## config.mk

```make
export PLATFORM = ihp-sg13g2
export DESIGN_NAME = mem_access_ctrl
export DESIGN_NICKNAME = d
export VERILOG_FILES = /design/src/rtl/mem_pkg.sv /design/src/rtl/mem_access_ctrl_lane_unit.sv /design/src/rtl/mem_access_ctrl.sv
export SDC_FILE = /design/constraint.sdc
export NUM_CORES = 1
export LEC_CHECK = 0
export BUFFER_PORTS_ARGS = -buffer_cell sg13g2_buf_2
export CORE_AREA = 18 18 194 197
export CTS_CLUSTER_SIZE = 4
export DETAILED_ROUTE_END_ITERATION = 7
export DIE_AREA = 0 0 212 215
export SKIP_LAST_GASP = 1
export SYNTH_ARGS = -nofsm -noshare
export SYNTH_HDL_FRONTEND = slang
export SYNTH_SLANG_ARGS = --single-unit
```

## constraint.sdc

```tcl
create_clock -name clk -period 3 [get_ports clk]
set_input_delay 0.15 -clock clk [delete_from_list [all_inputs] [get_ports clk]]
set_output_delay 0.15 -clock clk [all_outputs]
set_load 0.05 [all_outputs]
```

## src/rtl/mem_pkg.sv

```systemverilog
// Shared encodings for the load/store controller: access sizes, FSM states, lane width.
// Latency: n/a (declarations only).
// Backpressure: n/a.
package mem_pkg;

  // Access size encodings carried on req_size.
  localparam logic [1:0] SZ_B = 2'b00;
  localparam logic [1:0] SZ_H = 2'b01;
  localparam logic [1:0] SZ_W = 2'b10;

  // Controller FSM states.
  localparam logic [1:0] ST_IDLE = 2'd0;
  localparam logic [1:0] ST_RD   = 2'd1;
  localparam logic [1:0] ST_WR   = 2'd2;
  localparam logic [1:0] ST_RESP = 2'd3;

  // Width of one byte lane.
  localparam int LANE_W = 8;

  // Reserved size, or a halfword/word that does not sit on its natural boundary.
  function automatic logic access_err(input logic [1:0] size, input logic [1:0] off);
    logic bad;
    bad = 1'b0;
    case (size)
      SZ_B:    bad = 1'b0;
      SZ_H:    bad = off[0];
      SZ_W:    bad = (off != 2'b00);
      default: bad = 1'b1;
    endcase
    return bad;
  endfunction

endpackage

```

## src/rtl/mem_access_ctrl_lane_unit.sv

```systemverilog
// Byte/halfword lane merge for stores and lane extract with sign/zero extension for loads.
// Latency: purely combinational.
// Backpressure: none.
//
// Ports:
//   old_word     word currently held in memory (read-modify-write source / load word)
//   wdata        right-justified store data
//   size         access size (SZ_B / SZ_H / SZ_W)
//   byte_off     byte offset inside the word, addr[1:0]
//   is_unsigned  zero-extend load results when set
//   merged       old_word with the addressed lane replaced by wdata
//   rdata        extracted, extended load result
module lane_unit
  import mem_pkg::*;
#(
  parameter int DATA_W = 32
) (
  input  logic [DATA_W-1:0] old_word,
  input  logic [DATA_W-1:0] wdata,
  input  logic [1:0]        size,
  input  logic [1:0]        byte_off,
  input  logic              is_unsigned,
  output logic [DATA_W-1:0] merged,
  output logic [DATA_W-1:0] rdata
);

  logic [LANE_W-1:0]   byte_lane;
  logic [2*LANE_W-1:0] half_lane;

  // Lanes are little-endian: byte n lives at bits [8n+7:8n]; the half is picked by addr[1].
  always_comb begin
    merged = old_word;
    case (size)
      SZ_B:    merged[{byte_off, 3'b000} +: LANE_W]       = wdata[LANE_W-1:0];
      SZ_H:    merged[{byte_off[1], 4'b0000} +: 2*LANE_W] = wdata[2*LANE_W-1:0];
      default: merged = wdata;
    endcase
  end

  always_comb begin
    byte_lane = old_word[{byte_off, 3'b000} +: LANE_W];
    half_lane = old_word[{byte_off[1], 4'b0000} +: 2*LANE_W];
    case (size)
      SZ_B: rdata = {{(DATA_W-LANE_W){~is_unsigned & byte_lane[LANE_W-1]}}, byte_lane};
      SZ_H: rdata = {{(DATA_W-2*LANE_W){~is_unsigned & half_lane[2*LANE_W-1]}}, half_lane};
      default: rdata = old_word;
    endcase
  end

endmodule

```

## src/rtl/mem_access_ctrl.sv

```systemverilog
// Load/store controller in front of a word-only data memory: sub-word RMW stores, extended loads.
// Latency accept->resp_valid: load 2, word store 2, sub-word store 3, misaligned/reserved 1.
// Backpressure: req_ready only in IDLE; no response backpressure (resp_valid is a 1-cycle pulse).
//
// Ports:
//   clk, rst              clock; asynchronous active-high reset
//   req_valid/req_ready   request handshake
//   req_we, req_size, req_unsigned, req_addr, req_wdata   request fields
//   resp_valid, resp_rdata, resp_err                      completion pulse and result
//   dm_addr, dm_din, dm_wen, dm_dout                      data memory interface
module mem_access_ctrl
  import mem_pkg::*;
#(
  parameter int ADDR_W = 12,
  parameter int DATA_W = 32
) (
  input  logic              clk,
  input  logic              rst,
  input  logic              req_valid,
  output logic              req_ready,
  input  logic              req_we,
  input  logic [1:0]        req_size,
  input  logic              req_unsigned,
  input  logic [ADDR_W-1:0] req_addr,
  input  logic [DATA_W-1:0] req_wdata,
  output logic              resp_valid,
  output logic [DATA_W-1:0] resp_rdata,
  output logic              resp_err,
  output logic [ADDR_W-3:0] dm_addr,
  output logic [DATA_W-1:0] dm_din,
  output logic              dm_wen,
  input  logic [DATA_W-1:0] dm_dout
);

  logic [1:0]        state;
  logic              r_we;
  logic [1:0]        r_size;
  logic              r_uns;
  logic              r_err;
  logic [ADDR_W-1:0] r_addr;
  logic [DATA_W-1:0] r_wdata;
  logic [DATA_W-1:0] rbuf;

  logic              accept;
  logic              bad_req;
  logic [DATA_W-1:0] merged_word;
  logic [DATA_W-1:0] load_word;

  assign req_ready = (state == ST_IDLE);
  assign accept    = req_valid && req_ready;
  assign bad_req   = access_err(req_size, req_addr[1:0]);

  always_ff @(posedge clk or posedge rst) begin
    if (rst) begin
      state   <= ST_IDLE;
      r_we    <= 1'b0;
      r_size  <= 2'b00;
      r_uns   <= 1'b0;
      r_err   <= 1'b0;
      r_addr  <= '0;
      r_wdata <= '0;
      rbuf    <= '0;
    end else begin
      case (state)
        ST_IDLE: begin
          if (accept) begin
            r_we    <= req_we;
            r_size  <= req_size;
            r_uns   <= req_unsigned;
            r_err   <= bad_req;
            r_addr  <= req_addr;
            r_wdata <= req_wdata;
            // Errors skip memory entirely; word stores need no read; everything else reads first.
            if (bad_req)
              state <= ST_RESP;
            else if (req_we && (req_size == SZ_W))
              state <= ST_WR;
            else
              state <= ST_RD;
          end
        end
        ST_RD: begin
          rbuf  <= dm_dout;
          state <= r_we ? ST_WR : ST_RESP;
        end
        ST_WR:   state <= ST_RESP;
        default: state <= ST_IDLE;
      endcase
    end
  end

  lane_unit #(.DATA_W(DATA_W)) u_lane (
    .old_word    (rbuf),
    .wdata       (r_wdata),
    .size        (r_size),
    .byte_off    (r_addr[1:0]),
    .is_unsigned (r_uns),
    .merged      (merged_word),
    .rdata       (load_word)
  );

  // Memory address comes straight from the registered request so it is stable for the whole op.
  assign dm_addr = r_addr[ADDR_W-1:2];
  // Write enable decoded from state so an async reset removes it immediately.
  assign dm_wen  = (state == ST_WR);
  assign dm_din  = dm_wen ? merged_word : '0;

  assign resp_valid = (state == ST_RESP);
  assign resp_err   = resp_valid && r_err;
  assign resp_rdata = (resp_valid && !r_err && !r_we) ? load_word : '0;

endmodule

```

---- Yosys cells after proc, flatten, opt, wreduce, memory -nomap -nowiden ----
Cells that the tools add are included.
Widths: inputs -> output; s select.
word-level totals
  bits in registers ....................... 83
  latch bits .............................. 0
  bits in writable memories ............... 0
  bits in read-only memories .............. 0
  bits of input ports ..................... 83
  output and inout bits ................... 78
  word-level logic and storage cells ...... 50
  memories ................................ 0
operators by class
  add/sub/neg operators ................... 2
  multipliers ............................. 0
  div/mod/pow operators ................... 0
  $lt $le $gt $ge ......................... 0
  eq/ne operators ......................... 7
  shift-type cells ........................ 6
  muxes and demuxes ....................... 12
  bitwise logic cells ..................... 3
  reductions and logical operators ........ 12
operators by type and width
  kind                     number
  $pmux 32 s2              2
  $bwmux 32                2
  $mux 32                  2
  $shift 16x7->32 const A  1
  $shift 8x7->32 const A   1
  $shiftx 16x7->32         1
  $shiftx 32x6->16         1
  $shiftx 32x6->8          1
  $shiftx 8x7->32          1
  $neg 5->7                2
  $eq 2x1->1 const B       3
  $eq 2x2->1 const B       3
  $logic_not 2->1          3
  $mux 2                   3
  $pmux 2 s3               1
  $logic_and 1x1->1        5
  $pmux 1 s3               1
  $and 1x1->1              2
  $logic_not 1->1          2
  $ne 2x1->1 const B       1
  $reduce_and 2->1         1
  $reduce_bool 2->1        1
  $mux 1                   1
  $not 1->1                1

---- Depth between registers and ports, before layout ----
Gate-level depths: netlist of run 1.
  word-level depth ........................ 6
  mapped depth ............................ 8
  gate-level depth less buffers ........... 4

---- Hierarchy ----
Synthesis of run 1 repeated with hierarchy kept, for this count alone.
second synthesis, totals
  cell total of the unflattened synthesis .. 495
  area, all modules ....................... 8,943.0 um2
modules (own cells, without submodules)
  module           times used  cells each  area each (um2)  sequential area each (um2)
  mem_access_ctrl  1           275         6,537.2          4,066.1
  lane_unit        1           220         2,405.7          0.0

---- Worst setup path after synthesis of run 1 ----
Ideal clock, no wire load.
  kind .................................... reg-to-output
  start point ............................. register state[0]
  end point ............................... output port resp_rdata[7]
  arrival ................................. 1.157 ns
  data required time ...................... 2.850 ns
  path slack .............................. 1.693 ns
  cell stages (with the launch flop) ...... 6
  buffers on the path ..................... 2
  cells stage by stage .................... dfrbpq_1 and2_1 buf_1 nand2_2 buf_2 nor2_1
between the ends
  cells in the longest elaborated chain, start to end .. 4
ends and longest elaborated chain
  element                          RTL line                source
  start: declaration               mem_access_ctrl.sv:35   logic [1:0] state;
  start signal: assignment         mem_access_ctrl.sv:84   state <= r_we ? ST_WR : ST_RESP;
  $eq 2x2->1                       mem_access_ctrl.sv:108  assign resp_valid = (state == ST_RESP);
  via resp_valid                   mem_access_ctrl.sv:26   output logic resp_valid,
  $logic_and 1x1->1 (2 in series)  mem_access_ctrl.sv:110  assign resp_rdata = (resp_valid && !r_err && !r_we) ? load_word : '0;
  $mux 32                          mem_access_ctrl.sv:110
  end: declaration                 mem_access_ctrl.sv:27   output logic [DATA_W-1:0] resp_rdata,
The timed path passes the listed nets, and every way through them passes these cells.

---- Final worst setup path of run 1 ----
  start point ............................. register r_size[0]
  end point ............................... output port dm_din[1]
between the ends
  cells in the longest elaborated chain, start to end .. 3
  elaborated cells between the ends (all ways) .. 4
  classes of those cells .................. eq/ne (1); mux (2); reduce/logical (1)
ends and longest elaborated chain
  element                                        RTL line                         source
  start: declaration                             mem_access_ctrl.sv:37            logic [1:0] r_size;
  start signal: assignment                       mem_access_ctrl.sv:68            r_size <= req_size;
  $eq 2x1->1 or $logic_not 2->1 (tied branches)  mem_access_ctrl_lane_unit.sv:33  case (size)
  $pmux 32 s2 *                                  mem_access_ctrl_lane_unit.sv:33
  $mux 32 *                                      mem_access_ctrl.sv:106           assign dm_din = dm_wen ? merged_word : '0;
  end: declaration                               mem_access_ctrl.sv:30            output logic [DATA_W-1:0] dm_din,
Mark *: on every way between the ends. The rest lies on a longest branch, timed or not.

==> impl_metrics.toml, run 1 <==
[sta]
fin_crit_ns = 2.068
rsz0062_at_grt = "no"
fin_setup_tns_ns = 0
slew-limit-headroom = 0.7589
fmax_ghz = 0.4836
drv_fanout = 1
hold_violations = 0
whs_ns = 0.03684
final.period_utilization = 0.6893
fin_skew_ns = 0.005287
slew_viol_final = 0
setup_violations = 0
tightest_slew_ns = 0.6046

[critical_path]
crit_path_max_fanout = 8
cp.required_ns = 2.85
crit_arrival_ns = 1.92
crit_top_cell = "buf_1"
cpPeakStageDelay_ns = 0.48
worst_setup_path_start_kind = "flop"
path_cells = "buf_1, nor2b_2, o21ai_1, buf_1, nand2_1, a21oi_1, buf_2"
cp_slowest_cell = "o21ai_1"
critical_path_class = "flop to output port"
endpoint_kind = "output port"

[placed_design]
dp.cells = 675
portBuffers = 160
globalplace.congestion = 0.5279
placed_area_um2 = 10360
dp.final_hpwl_mm = 21.14

[floorplan]
core_area_um2 = 31210
taps = 0
dieWidth_um = 212
pin_count = 161
rows = 47
start_util = 0.2936
die_h_um = 215
die-area_um2 = 45580

[clock_tree]
cts_inserted_buffers = 17
clock-sinks = 83
cts-htree-levels = 4
cts.repair.resized = 0
cts_buffer_depth = 2
clkTransAtPathRegs_ns = 0.03
cts_setup_buffers = 0
cts_hold_buf = 0
insertion_delay_ns = 0.30
cts_tree = "built"
cts-root-buf = "buf_8"

[yosys]
synth_cell_types = 30
synthTopCellsByArea = "dfrbpq_1, mux2_1, nand2_1"
synth_ff_type = "dfrbpq_1"
syn-num-nets = 593
yosys.area.top_type = "dfrbpq_1"
synth_most_common_cell = "mux2_1"
syn_area_per_cell_um2 = 17.97
syn-cell-area_um2 = 9165
ys_seq_elements = 83
synth_cells = 510
synth_top_area_share = 0.4437
yosysWarnings = 1
synthTopCellsByCount = "mux2_1, dfrbpq_1, nand2_1"
ys_seq_area_frac = 0.4437

[global_route]
antenna_found_initial = 0
track_usage = 0.07463
grt_max_degree = 17
grt_pass1_wl_mm = 36.01
overflow = 0
grt_pass1_vias = 4476

[route]
drc = 0
drt_wl_total_mm = 25.44
firstDrtPassIters = 5
routed_via_density = 6.128
wl_per_cell_um = 36.08
ant_nets = 0
drt_iter0_drc = 281
num_vias = 4320

[finish]
fill_cells = 2026
fin_cells = 705
drive_gt1_frac = 0.3092
nets = 777
seq_area_um2 = 4066
synthToLayoutAreaGrowth_pct = 22.04
multi_input_area_um2 = 4375
final_area_um2 = 11180
diodes = 0

[pwr]
powerDensity_nw_per_um2 = 615.2
pwr-share-comb = 0.430
p_int_uw = 4257
swShare = 0.3811
switchingPower_uw = 2622
leakagePower_uw = 1.320
ir_drop_uv = 11140
report.power.total_uw = 6880
clkPwrFrac = 0.173
pwr-share-seq = 0.397

[job]
drv_cap = 0

[status]
outcome = "finished with violations"
violations = "fanout limit"

[min_path]
hold_path.class = "primary input to flop"
## kinds of logic (layout without fill, tap and decap cells)
group / after synthesis / after routing / synth area share
compound gates: 114 / 114 / 0.1345
buf+inv: 62 / 257 / 0.07900
flops: 83 / 83 / 0.4437
mux: 98 / 98 / 0.1940
simple gates: 153 / 153 / 0.1487
## worst max-delay path, delay by kind of cell (launching register included)
family	cells	cell delay, ns
buffers and inverters	3	0.65
AOI/OAI and AO/OA	2	0.58
and+or+nand+nor	2	0.15
DFF	1	0.25
## registers in the layout, summed over array words and instances, names as in the netlist
register / flops
r_we: 1
r_addr: 12
r_size: 2
r_err: 1
rbuf: 32
r_wdata: 32
state: 2
r_uns: 1
## per-stage QoR
stage	util	worst slack, ns
final	0.3583	0.9322
after global placement	0.3321	1.271
after detailed placement	0.3321	1.216
after CTS	0.3583	0.8838
after global routing	0.3583	0.7432
after floorplan	-	1.204
## worst paths after layout
kind,startpoint,slack [ns],endpoint,depth (start not counted)
min in group asynchronous,rst,0.21,r_addr[4],2
max in group asynchronous,rst,2.04,r_wdata[5],5
min,dm_dout[17],0.04,rbuf[17],2
max reg2reg,state[0],1.54,r_wdata[17],6
min reg2reg,r_wdata[22],0.31,r_wdata[22],1
max,r_size[0],0.93,dm_din[1],7
## power by group through the flow
| stage | Clock [µW] | Combinational (µW) | Sequential (µW) |
|---|---|---|---|
| 4_1_cts | 1210 | 2980 | 2740 |
| 5_1_grt | 1250 | 3180 | 2800 |
| 3_5_place_dp | 0 | 2970 | 2750 |
| 3_3_place_gp | 0 | 2950 | 2740 |
| 2_1_floorplan | 0 | 2500 | 2500 |
| 6_report | 1190 | 2960 | 2730 |
## final cells by class
cell class                      instances  area share
Timing Repair Buffer                  219      0.1681
Sequential cell                        83      0.3636
Inverter                                8    0.003894
Multi-Input combinational cell        365      0.3911
Clock buffer                           17     0.06700
Clock inverter                         13    0.006327
## metal layers
layer   up-vias  track usage  wire, µm
Metal2     1960       0.1788     12320
Metal1     2229            -         -
Metal3      129       0.1236     11890
Metal5        -            0        19
Metal4        2     0.002767      1216
## cells in the final DEF (no fill, tap or decap), drive strengths merged, types with 12 or more instances in the layout
cell type,count
a21oi,61
a22oi,23
and2,12
buf,236
dfrbpq,83
inv,21
mux2,98
nand2,65
nand2b,16
nand3,25
o21ai,24
No activity file was read; power rests on OpenSTA's default activity.
==> inputs of run 2 (changes only) <==
Settings changed: ABC_AREA set to 1, CORE_AREA 18 18 194 197 to 18 18 190 193, DIE_AREA 0 0 212 215 to 0 0 208 211.
Clock period 3 ns to 1.9 ns, I/O delays scaled along.
==> impl_metrics.toml, run 2 <==
[yosys]
ys_seq_area_frac = 0.4689
synth_top_area_share = 0.4689
synth_cell_types = 25
ys_seq_elements = 83
synthTopCellsByArea = "dfrbpq_1, mux2_1, a21oi_1"
synth_cells = 563
syn_area_per_cell_um2 = 15.40
synth_most_common_cell = "dfrbpq_1"
syn-cell-area_um2 = 8673
yosys.area.top_type = "dfrbpq_1"
syn-num-nets = 646
yosysWarnings = 1
synth_ff_type = "dfrbpq_1"
synthTopCellsByCount = "dfrbpq_1, nand2_1, a21oi_1"

[sta]
rsz0062_at_grt = "no"
fin_ws_ns = 0.1277
setup_violations = 0
slew_viol_final = 0
tightest_slew_ns = 0.3222
fin_skew_ns = 0.005490
final.period_utilization = 0.9328
fmax_ghz = 0.5642
fin_crit_ns = 1.772
hold_violations = 0
drv_fanout = 1
fin_setup_tns_ns = 0
slew-limit-headroom = 0.8715

[finish]
drive_gt1_frac = 0.2591
diodes = 0
layout_commonest_cell = "buf_2"
synthToLayoutAreaGrowth_pct = 41.55
final_area_um2 = 12280
largest_registers = "r_wdata: 32 flops, rbuf: 32 flops, r_addr: 12 flops"
final_cell_mix = "buf_2, dfrbpq_1, nand2_1"
nets = 921

[critical_path]
crit_arrival_ns = 1.68
crit_path_max_fanout = 8
endpoint_kind = "output port"
cp.required_ns = 1.80
worst_setup_path_start_kind = "flop"
critical_path_class = "flop to output port"

[status]
violations = "fanout limit"
outcome = "finished with violations"

[clock_tree]
clkTransAtPathRegs_ns = 0.03
cts-root-buf = "buf_8"
cts-htree-levels = 4
clock-sinks = 83
cts_buffer_depth = 2
cts_setup_buffers = 0
cts_tree = "built"
cts_inserted_buffers = 17
insertion_delay_ns = 0.29

[global_route]
track_usage = 0.07828
grt_pass1_wl_mm = 37.43
antenna_found_initial = 0
gr-usage-metal3 = 0.1287
grt.metal4_usage = 0.004959
grt_use_metal2 = 0.1849
grt_pass1_vias = 5119
overflow = 0
grt-busiest-layer = "Metal2"
grt_max_degree = 17

[floorplan]
dieWidth_um = 208
taps = 0
pin_count = 161
start_util = 0.2911
core_area_um2 = 29800
rows = 46
die_h_um = 211
die-area_um2 = 43890

[job]
drv_cap = 0

[placed_design]
portBuffers = 160
globalplace.congestion = 0.5400
dp.final_hpwl_mm = 21.25
placed_area_um2 = 10220
pre_cts_ws_ns = 0.4341

[route]
drc = 0
firstDrtPassIters = 5
drt_iter0_drc = 267
routed_via_density = 5.821
ant_nets = 0
drt_wl_total_mm = 25.88
num_vias = 4942
wl_per_cell_um = 30.48

[pwr]
leakagePower_uw = 1.180
report.power.total_uw = 10300
ir_drop_uv = 7160
powerDensity_nw_per_um2 = 839.0

[min_path]
hold_path.class = "primary input to flop"
run 2: critical path: stages, from the launching register on:
cell and delay [ns]:
dfrbpq_1 0.26, buf_1 0.15, nand2_1 0.08, nor2_1 0.09
buf_1 0.17, buf_1 0.21, a221oi_1 0.11, a21oi_1 0.14
buf_2 0.18
run 2: path summary, 6_finish.rpt:
| kind | from | end | slack [ns] | depth (start not counted) |
|---|---|---|---|---|
| max in group asynchronous | rst | rbuf[26] | 1.24 | 4 |
| worst min-delay path | req_we | r_we | 0.02 | 3 |
| min in group asynchronous | rst | r_addr[10] | 0.13 | 2 |
| worst min register to register | r_addr[2] | r_addr[2] | 0.31 | 1 |
| worst max-delay path | r_addr[1] | dm_din[24] | 0.13 | 8 |
| worst max register to register | state[1] | r_wdata[7] | 0.64 | 7 |
run 2: logic make-up after synthesis:
family	share of synthesized area
multiplexers	0.1046
AND/OR/NAND/NOR	0.1757
buffers and inverters	0.07909
AO/OA/AOI/OAI	0.1717
flip-flops	0.4689
run 2: final cells by class:
type                            count  area [µm²]
Clock inverter                     13       70.76
Multi-Input combinational cell    386        3928
Fill cell                        1892       17520
Timing Repair Buffer              303        3186
Sequential cell                    83        4066
Clock buffer                       17       749.3
Inverter                           47       275.8
run 2: per-layer routing:
layer	vias up	wire length (µm)
Metal4	0	1168
Metal3	159	12000
Metal5	-	0
Metal2	2262	12710
Metal1	2521	-
run 2: metrics by stage:
step	instances	utilization	hold slack (ns)
2_1_floorplan	563	-	0.1944
5_1_grt	849	0.4120	0.007259
3_3_place_gp	744	0.3430	0.2627
6_report	849	0.4120	0.01735
3_5_place_dp	744	0.3430	0.2649
4_1_cts	849	0.4116	0.002261
run 2: timing repair:
action | in CTS | in global routing
endpoints found under the setup margin | 0 | 17
resized for setup | 0 | 5
endpoints found under the hold margin | 75 | 0
hold buffers | 75 | 0
run 2: where the power goes:
part           internal, µW  switching, µW  total (µW)
clock network          1280            583        1860
registers              3550            513        4060
logic                  1550           2830        4380
total                  6380           3920       10300
==> inputs of run 3 (changes only) <==
Settings changed: ABC_AREA 1 to unset, CORE_AREA 18 18 190 193 to 18 18 194 197, DIE_AREA 0 0 208 211 to 0 0 212 215.
==> impl_metrics.toml, run 3 (synthesized netlist as in run 1, its figures left out) <==
[global_route]
track_usage = 0.07654
grt_pass1_wl_mm = 37.84
grt_max_degree = 17
grt_pass1_vias = 4943
antenna_found_initial = 0
overflow = 0

[finish]
seq_area_um2 = 4066
final_area_um2 = 12600
diodes = 0
layout_commonest_cell = "buf_2"
largest_registers = "r_wdata: 32 flops, rbuf: 32 flops, r_addr: 12 flops"
synthToLayoutAreaGrowth_pct = 37.52
drive_gt1_frac = 0.2875
multi_input_area_um2 = 4378
nets = 865
fill_cells = 1930
final_cell_mix = "buf_2, mux2_1, dfrbpq_1"

[critical_path]
endpoint_kind = "output port"
crit_arrival_ns = 1.68
r2r_slack_ns = 0.71
worst_r2r_path_depth = 3
r2r_start = "state[0]"
critical_path_class = "flop to output port"
worstReg2RegEnd = "rbuf[2]"
cp.required_ns = 1.80
worst_setup_path_start_kind = "flop"
crit_path_max_fanout = 8

[clock_tree]
cts-root-buf = "buf_8"
insertion_delay_ns = 0.30
cts_buffer_depth = 2
clkTransAtPathRegs_ns = 0.03
cts_inserted_buffers = 17
cts_tree = "built"
clock-sinks = 83
cts-htree-levels = 4

[sta]
fin_crit_ns = 1.775
hold_violations = 0
tightest_slew_ns = 0.4198
fin_ws_ns = 0.1251
final.period_utilization = 0.9342
rsz0062_at_grt = "yes"
slew_viol_final = 0
drv_fanout = 1
fin_skew_ns = 0.007796
fmax_ghz = 0.5634
slew-limit-headroom = 0.8326
setup_violations = 0
whs_ns = 0.1621
fin_setup_tns_ns = 0

[route]
wl_metal2_mm = 13.28
routed_via_density = 5.812
drc = 0
wl_per_cell_um = 32.86
ant_nets = 0
drt_wl_total_mm = 26.06
drt_iter0_drc = 245
firstDrtPassIters = 4
route.metal3.wl_mm = 12.10
wl_metal4_um = 675
num_vias = 4609

[pwr]
ir_drop_uv = 15940
report.power.total_uw = 11070
leakagePower_uw = 1.263
powerDensity_nw_per_um2 = 878.2

[placed_design]
globalplace.congestion = 0.5269
placed_area_um2 = 10420
dp.final_hpwl_mm = 20.89
pre_cts_ws_ns = 0.3971
portBuffers = 160

[floorplan]
start_util = 0.2936
core_area_um2 = 31210
die-area_um2 = 45580
pin_count = 161
dieWidth_um = 212
die_h_um = 215
taps = 0
rows = 47

[status]
outcome = "finished with violations"
violations = "fanout limit"

[job]
drv_cap = 0

[min_path]
hold_path.class = "primary input to asynchronous set/reset pin"
[run 3: how the worst max path moves through the flow]
stage / startpoint / slack [ns] / cells past startpoint / end
after detailed placement: r_addr[1] / 0.40 / 9 / resp_rdata[30]
after CTS: r_addr[1] / 0.06 / 9 / resp_rdata[30]
after global placement: r_addr[1] / 0.44 / 9 / resp_rdata[25]
after global routing: r_size[1] / -0.02 / 7 / resp_rdata[11]
after floorplan: rst / 0.16 / 1 / r_addr[0]
final: r_size[1] / 0.13 / 7 / resp_rdata[14]
[run 3: metal layers]
metal	share of wire	global-route usage
Metal2	0.51	0.1881
Metal4	0.026	0.0001977
Metal3	0.46	0.1251
Metal5	0	0
[run 3: critical path, stage by stage, from the launching register on]
cell and delay, ns:
dfrbpq_1 0.25, buf_1 0.16, nor2b_1 0.32, buf_1 0.20, nand3_1 0.09, and2_1 0.09
a21oi_1 0.09, buf_2 0.17
[run 3: stage by stage]
| step | utilization | instances |
|---|---|---|
| after floorplan | - | 510 |
| after global placement | 0.3337 | 680 |
| after detailed placement | 0.3337 | 680 |
| after CTS | 0.4013 | 789 |
| after global routing | 0.4038 | 793 |
| final | 0.4038 | 793 |
[run 3: final cells by class]
class                   instances  area share
clock buffers                  17     0.05946
clock inverters                13    0.005615
inverters                       8    0.003455
multi-input cells             365      0.3474
flip-flops and latches         83      0.3226
repair buffers                307      0.2614
[run 3: power breakdown]
| group | total, µW | internal (µW) | switching, µW |
|---|---|---|---|
| Sequential | 4310 | 3590 | 719 |
| Clock | 1870 | 1280 | 592 |
| Combinational | 4890 | 2000 | 2880 |
[run 3: what timing repair did]
| action | CTS | global route |
|---|---|---|
| hold endpoints to repair | 80 | 2 |
| hold buffers | 79 | 2 |
| gates resized for setup | 0 | 4 |
| setup buffers | 0 | 2 |
| setup endpoints to repair | 0 | 20 |
